===== src/rtl/pic_irq_dispatch_pkg.sv =====
// Shared PIC definitions: line count, SPR register offsets and the dispatch FSM encoding.
package pic_irq_dispatch_pkg;

    localparam int PIC_INTS = 20;

    localparam logic [1:0] PIC_OFS_PICMR = 2'd0;
    localparam logic [1:0] PIC_OFS_PICSR = 2'd2;
    localparam int         PICOFS_MSB    = 1;
    localparam int         PICOFS_LSB    = 0;

    typedef logic [2:0] pic_state_t;

    localparam pic_state_t ST_IDLE    = 3'd0;
    localparam pic_state_t ST_READ    = 3'd1;
    localparam pic_state_t ST_REQ     = 3'd2;
    localparam pic_state_t ST_CLEAR   = 3'd3;
    localparam pic_state_t ST_SERVICE = 3'd4;

    function automatic logic [31:0] picsr_addr(input logic [31:0] base);
        return base | {30'd0, PIC_OFS_PICSR};
    endfunction

endpackage


===== src/rtl/pic_prio_enc.sv =====
// Lowest-set-bit priority encoder: bit 0 wins, `any` flags a non-empty request vector.
module pic_prio_enc #(
    parameter int PIC_INTS = 20,
    parameter int ID_W     = 5
) (
    input  logic [PIC_INTS-1:0] req,
    output logic [ID_W-1:0]     id,
    output logic                any
);

    // Scan downward so the lowest set index is the last one written.
    always_comb begin
        id = '0;
        for (int i = PIC_INTS - 1; i >= 0; i--) begin
            if (req[i]) begin
                id = ID_W'(i);
            end
        end
    end

    assign any = |req;

endmodule


===== src/rtl/pic_irq_dispatch.sv =====
// Core-side PIC dispatcher: reads PICSR, requests the exception for the highest-priority
// source, clears its PICSR bit with a same-cycle read-modify-write, then waits for end of service.
module pic_irq_dispatch #(
    parameter int          PIC_INTS = pic_irq_dispatch_pkg::PIC_INTS,
    parameter logic [31:0] PIC_BASE = 32'h0000_4800,
    parameter int          ID_W     = 5
) (
    input  logic            clock,
    input  logic            reset_n,
    input  logic            irq2core,
    input  logic            core_irq_en,
    input  logic            core_ready,
    output logic            spr_cs,
    output logic            spr_write,
    output logic [31:0]     spr_addr,
    output logic [31:0]     spr_dat_o,
    input  logic [31:0]     spr_dat_i,
    output logic            exc_req,
    output logic [ID_W-1:0] irq_id,
    input  logic            exc_ack,
    input  logic            irq_done,
    output logic            busy,
    output logic [7:0]      spurious_cnt
);

    import pic_irq_dispatch_pkg::pic_state_t;
    import pic_irq_dispatch_pkg::ST_IDLE;
    import pic_irq_dispatch_pkg::ST_READ;
    import pic_irq_dispatch_pkg::ST_REQ;
    import pic_irq_dispatch_pkg::ST_CLEAR;
    import pic_irq_dispatch_pkg::ST_SERVICE;
    import pic_irq_dispatch_pkg::picsr_addr;

    localparam logic [31:0] VALID_MASK = (PIC_INTS >= 32) ? 32'hFFFF_FFFF
                                                          : ((32'd1 << PIC_INTS) - 32'd1);

    pic_state_t      state_q, state_d;
    logic [ID_W-1:0] irq_id_q, irq_id_d;
    logic [7:0]      spurious_cnt_q, spurious_cnt_d;
    logic [ID_W-1:0] enc_id;
    logic            enc_any;
    logic [31:0]     clr_data;

    pic_prio_enc #(
        .PIC_INTS (PIC_INTS),
        .ID_W     (ID_W)
    ) u_prio_enc (
        .req (spr_dat_i[PIC_INTS-1:0]),
        .id  (enc_id),
        .any (enc_any)
    );

    always_comb begin
        state_d        = state_q;
        irq_id_d       = irq_id_q;
        spurious_cnt_d = spurious_cnt_q;
        case (state_q)
            ST_IDLE: begin
                if (irq2core && core_irq_en && core_ready) begin
                    state_d = ST_READ;
                end
            end
            ST_READ: begin
                if (enc_any) begin
                    irq_id_d = enc_id;
                    state_d  = ST_REQ;
                end else begin
                    state_d = ST_IDLE;
                    if (spurious_cnt_q != 8'hFF) begin
                        spurious_cnt_d = spurious_cnt_q + 8'd1;
                    end
                end
            end
            // Once committed the request stands; only the core's ack moves us on.
            ST_REQ: begin
                if (exc_ack) begin
                    state_d = ST_CLEAR;
                end
            end
            ST_CLEAR:   state_d = ST_SERVICE;
            ST_SERVICE: begin
                if (irq_done) begin
                    state_d = ST_IDLE;
                end
            end
            default:    state_d = ST_IDLE;
        endcase
    end

    always_ff @(posedge clock or negedge reset_n) begin
        if (!reset_n) begin
            state_q        <= ST_IDLE;
            irq_id_q       <= '0;
            spurious_cnt_q <= '0;
        end else begin
            state_q        <= state_d;
            irq_id_q       <= irq_id_d;
            spurious_cnt_q <= spurious_cnt_d;
        end
    end

    // Live PICSR passes straight through so bits the PIC latches this cycle survive the clear.
    assign clr_data = spr_dat_i & VALID_MASK & ~(32'd1 << irq_id_q);

    assign exc_req      = (state_q == ST_REQ);
    assign busy         = (state_q != ST_IDLE);
    assign spr_cs       = (state_q == ST_READ) || (state_q == ST_CLEAR);
    assign spr_write    = (state_q == ST_CLEAR);
    assign spr_addr     = spr_cs ? picsr_addr(PIC_BASE) : 32'd0;
    assign spr_dat_o    = (state_q == ST_CLEAR) ? clr_data : 32'd0;
    assign irq_id       = irq_id_q;
    assign spurious_cnt = spurious_cnt_q;

endmodule


===== config.mk =====
export PLATFORM = ihp-sg13g2
export DESIGN_NAME = pic_irq_dispatch
export DESIGN_NICKNAME = d
export VERILOG_FILES = /design/src/rtl/pic_irq_dispatch_pkg.sv /design/src/rtl/pic_prio_enc.sv /design/src/rtl/pic_irq_dispatch.sv
export SDC_FILE = /design/constraint.sdc
export NUM_CORES = 1
export LEC_CHECK = 0
export BUFFER_PORTS_ARGS = -buffer_cell sg13g2_buf_2
export CAP_MARGIN = 40
export CORE_MARGIN = 20
export CORE_UTILIZATION = 40
export CTS_CLUSTER_SIZE = 5
export DETAILED_ROUTE_END_ITERATION = 10
export GPL_TIMING_DRIVEN = 0
export PLACE_DENSITY_LB_ADDON = 0.05
export SLEW_MARGIN = 20
export SYNTH_ARGS = -nofsm -noshare
export SYNTH_HDL_FRONTEND = slang
export SYNTH_HIERARCHICAL = 1
export SYNTH_SLANG_ARGS = --single-unit
export TNS_END_PERCENT = 30

===== constraint.sdc =====
create_clock -name clock -period 1.65 [get_ports clock]
set_input_delay 0.33 -clock clock [delete_from_list [all_inputs] [get_ports clock]]
set_output_delay 0.33 -clock clock [all_outputs]
set_load 0.01 [all_outputs]

==> results.json <==
{
  "status": "complete, no violations",
  "drt_first_iter_violations": 68,
  "core-area_mm2": 0.00606,
  "p_leak_nw": 169,
  "drc": 0,
  "drive_above_1_share_pct": 25.5,
  "cpMostUsedCell": "buf_2",
  "worstPathArrival_ns": 1.19,
  "root_buffer": "buf_4",
  "synth_top_area_share_pct": 30.1,
  "yosysMostFrequentCell": "buf_1",
  "place_hpwl_um": 6390,
  "synth_area_leaders": "dfrbpq_1, buf_1, a21oi_1",
  "synth_seq_area_share_pct": 30.1,
  "diodes": 0,
  "powerDensity_mw_per_mm2": 386,
  "yosysTopAreaCell": "dfrbpq_1",
  "finalPower_mw": 1.39,
  "clockBufferDepth": 2,
  "io_pins": 120,
  "grtUsageTotal_pct": 6.99,
  "drtAntennaViolNets": 0,
  "grt_pass1_vias": 1677,
  "synth_area_mm2": 0.00260,
  "cp.depth": 8,
  "tightest_slew_ns": 0.232,
  "grt_max_degree": 9,
  "endpoint_kind": "primary output",
  "synth.cells.most_frequent": "buf_1, a21oi_1, nand2_1, dfrbpq_1, nor2_1",
  "synth_flop_cell": "dfrbpq_1",
  "via_count": 1557,
  "fanout_violations": 0,
  "path_max_fanout": 8,
  "postCtsHoldBufs": 0,
  "drt-total-wl_um": 7330,
  "clock_sinks": 16,
  "cts_tree": "done",
  "metal3_length_um": 3660,
  "tap_cells": 0,
  "slew_headroom_pct": 90.7,
  "numCtsBuffers": 5,
  "hold_viol_final": 0,
  "wl_metal2_um": 3590,
  "place_area_mm2": 0.00352,
  "die_height_um": 121,
  "setup.worst_path.start_class": "flip-flop",
  "rsz0062_at_grt": "false",
  "htreeDepth": 2,
  "wire_per_inst_um": 22.2,
  "final.setup_skew_ns": 0.00353,
  "place_congestion": 0.570,
  "yosysWarnings": 4,
  "syn_avg_cell_area_um2": 12.1,
  "firstDrtPassIters": 4,
  "area_growth_pct": 38.7,
  "max_freq_mhz": 657,
  "max_stage_delay_ns": 0.23,
  "insertion_delay_ns": 0.18,
  "fin_area_mm2": 0.00361,
  "crit_slowest_cell": "dfrbpq_1",
  "ff2ff_path_depth": 4,
  "yosysUniqueCellTypes": 30,
  "drv_slew": 0,
  "die_area_mm2": 0.0146,
  "synth-seq-cells": 16,
  "start_util_pct": 42.9,
  "die_w_um": 121,
  "setup_viol": 0,
  "nets": 371,
  "ir_drop_uv": 2710,
  "worst-path-buf-inv": 4,
  "cp_cell_sequence": "nor2b_2 > and2_1 > buf_2 > buf_8 > buf_2 > nand2_1 > a21oi_1 > buf_2",
  "hold_depth": 1,
  "dp_slack_ns": -0.0554,
  "fillCellCount": 367,
  "cp.required_ns": 1.32,
  "grt_remaining_overflow": 0,
  "fin_crit_sh_pct": 92.3,
  "io_buffers": 66,
  "antenna_found_initial": 0,
  "clk_pin_slew_ns": 0.04,
  "floorplan.rows": 20,
  "worstSetupPathType": "reg -> out",
  "grt_pass1_wl_um": 11100,
  "viasPerCell": 4.72,
  "maxCapViolCount": 0,
  "highest_layer": "Metal4",
  "synthCells": 214,
  "final_core_util_pct": 59.5,
  "crit_family": "buffers and inverters",
  "wl_metal4_um": 79,
  "worst_slack_ns": 0.127,
  "final.min_clock_period_ns": 1.52,
  "hold_path_class": "reg -> reg"
}
final cells by class:
| type | instances | area [um2] | share of cell area [%] |
|---|---|---|---|
| multi-input cells | 141 | 1390 | 38.4 |
| flip-flops and latches | 16 | 784 | 21.7 |
| repair buffers | 71 | 639 | 17.7 |
| plain buffers | 48 | 383 | 10.6 |
| tie cells | 41 | 298 | 8.25 |
| clock buffers | 5 | 72.6 | 2.01 |
| inverters | 8 | 43.5 | 1.21 |
repair_timing:
item	CTS	global route
setup endpoints to repair	15	11
gates resized for setup	2	1
setup buffers	0	1
metal layers:
| layer | vias to the layer above | track usage, % |
|---|---|---|
| Metal1 | 877 | - |
| Metal5 | - | 0 |
| Metal3 | 21 | 12.4 |
| Metal2 | 659 | 16.0 |
| Metal4 | 0 | 0 |
path summary, 6_finish.rpt:
kind,to,from,slack (ns)
setup reg to reg,spurious_cnt[6],state_q[0],0.67
max in group asynchronous,irq_id[4],reset_n,0.79
setup / recovery,spr_dat_o[8],state_q[0],0.13
min in group asynchronous,state_q[2],reset_n,0.32
hold reg to reg,spurious_cnt[1],spurious_cnt[1],0.30
hold / removal,spurious_cnt[1],spurious_cnt[1],0.30
logic make-up after synthesis:
logic type	count (synthesis)	share of synthesized area, %
xor gates and xnor gates	2	1.12
buffers and inverters	56	16.4
AOI/OAI and AO/OA	35	12.6
muxes	8	5.58
other	1	0.279
DFF	16	30.1
and+or+nand+nor	96	33.9
registers in the layout (all words and copies together) (netlist names):
signal / flops
irq_id: 5
spurious_cnt: 8
state_q: 3
per-stage QoR:
| step | cells | setup TNS (ns) | hold slack, ns |
|---|---|---|---|
| floorplan | 254 | 0 | 0.300 |
| detailed placement | 324 | -0.0990 | 0.293 |
| global placement | 320 | -0.167 | 0.290 |
| CTS | 329 | 0 | 0.306 |
| global route | 330 | 0 | 0.311 |
| finish | 330 | 0 | 0.302 |
cell usage in the layout, fill, tap and decap left out, types with 5 or more instances in the layout:
cell and instances:
o21ai_1 8, nand3_1 5, nor2_1 13, nor3_1 6, buf_2 69, buf_4 5
inv_1 8, buf_1 48, nor4_1 5, a21oi_1 25, or2_1 6, mux2_1 8
nand2b_1 7, and2_1 7, tielo 41, nand2_1 25, dfrbpq_1 16, nor2b_1 9
worst register-to-register path, stage by stage, from the launching register on:
cell	delay, ns
dfrbpq_1	0.23
nor2b_2	0.15
nand2_1	0.10
nor3_1	0.19
mux2_1	0.20
report_power, final:
part / switching (mW) / total [mW] / internal (mW)
Sequential: 0.0549 / 0.654 / 0.599
Clock: 0.0850 / 0.196 / 0.111
Combinational: 0.278 / 0.541 / 0.264
Total: 0.417 / 1.39 / 0.973
Note: power is estimated with default switching activity, not from simulation.
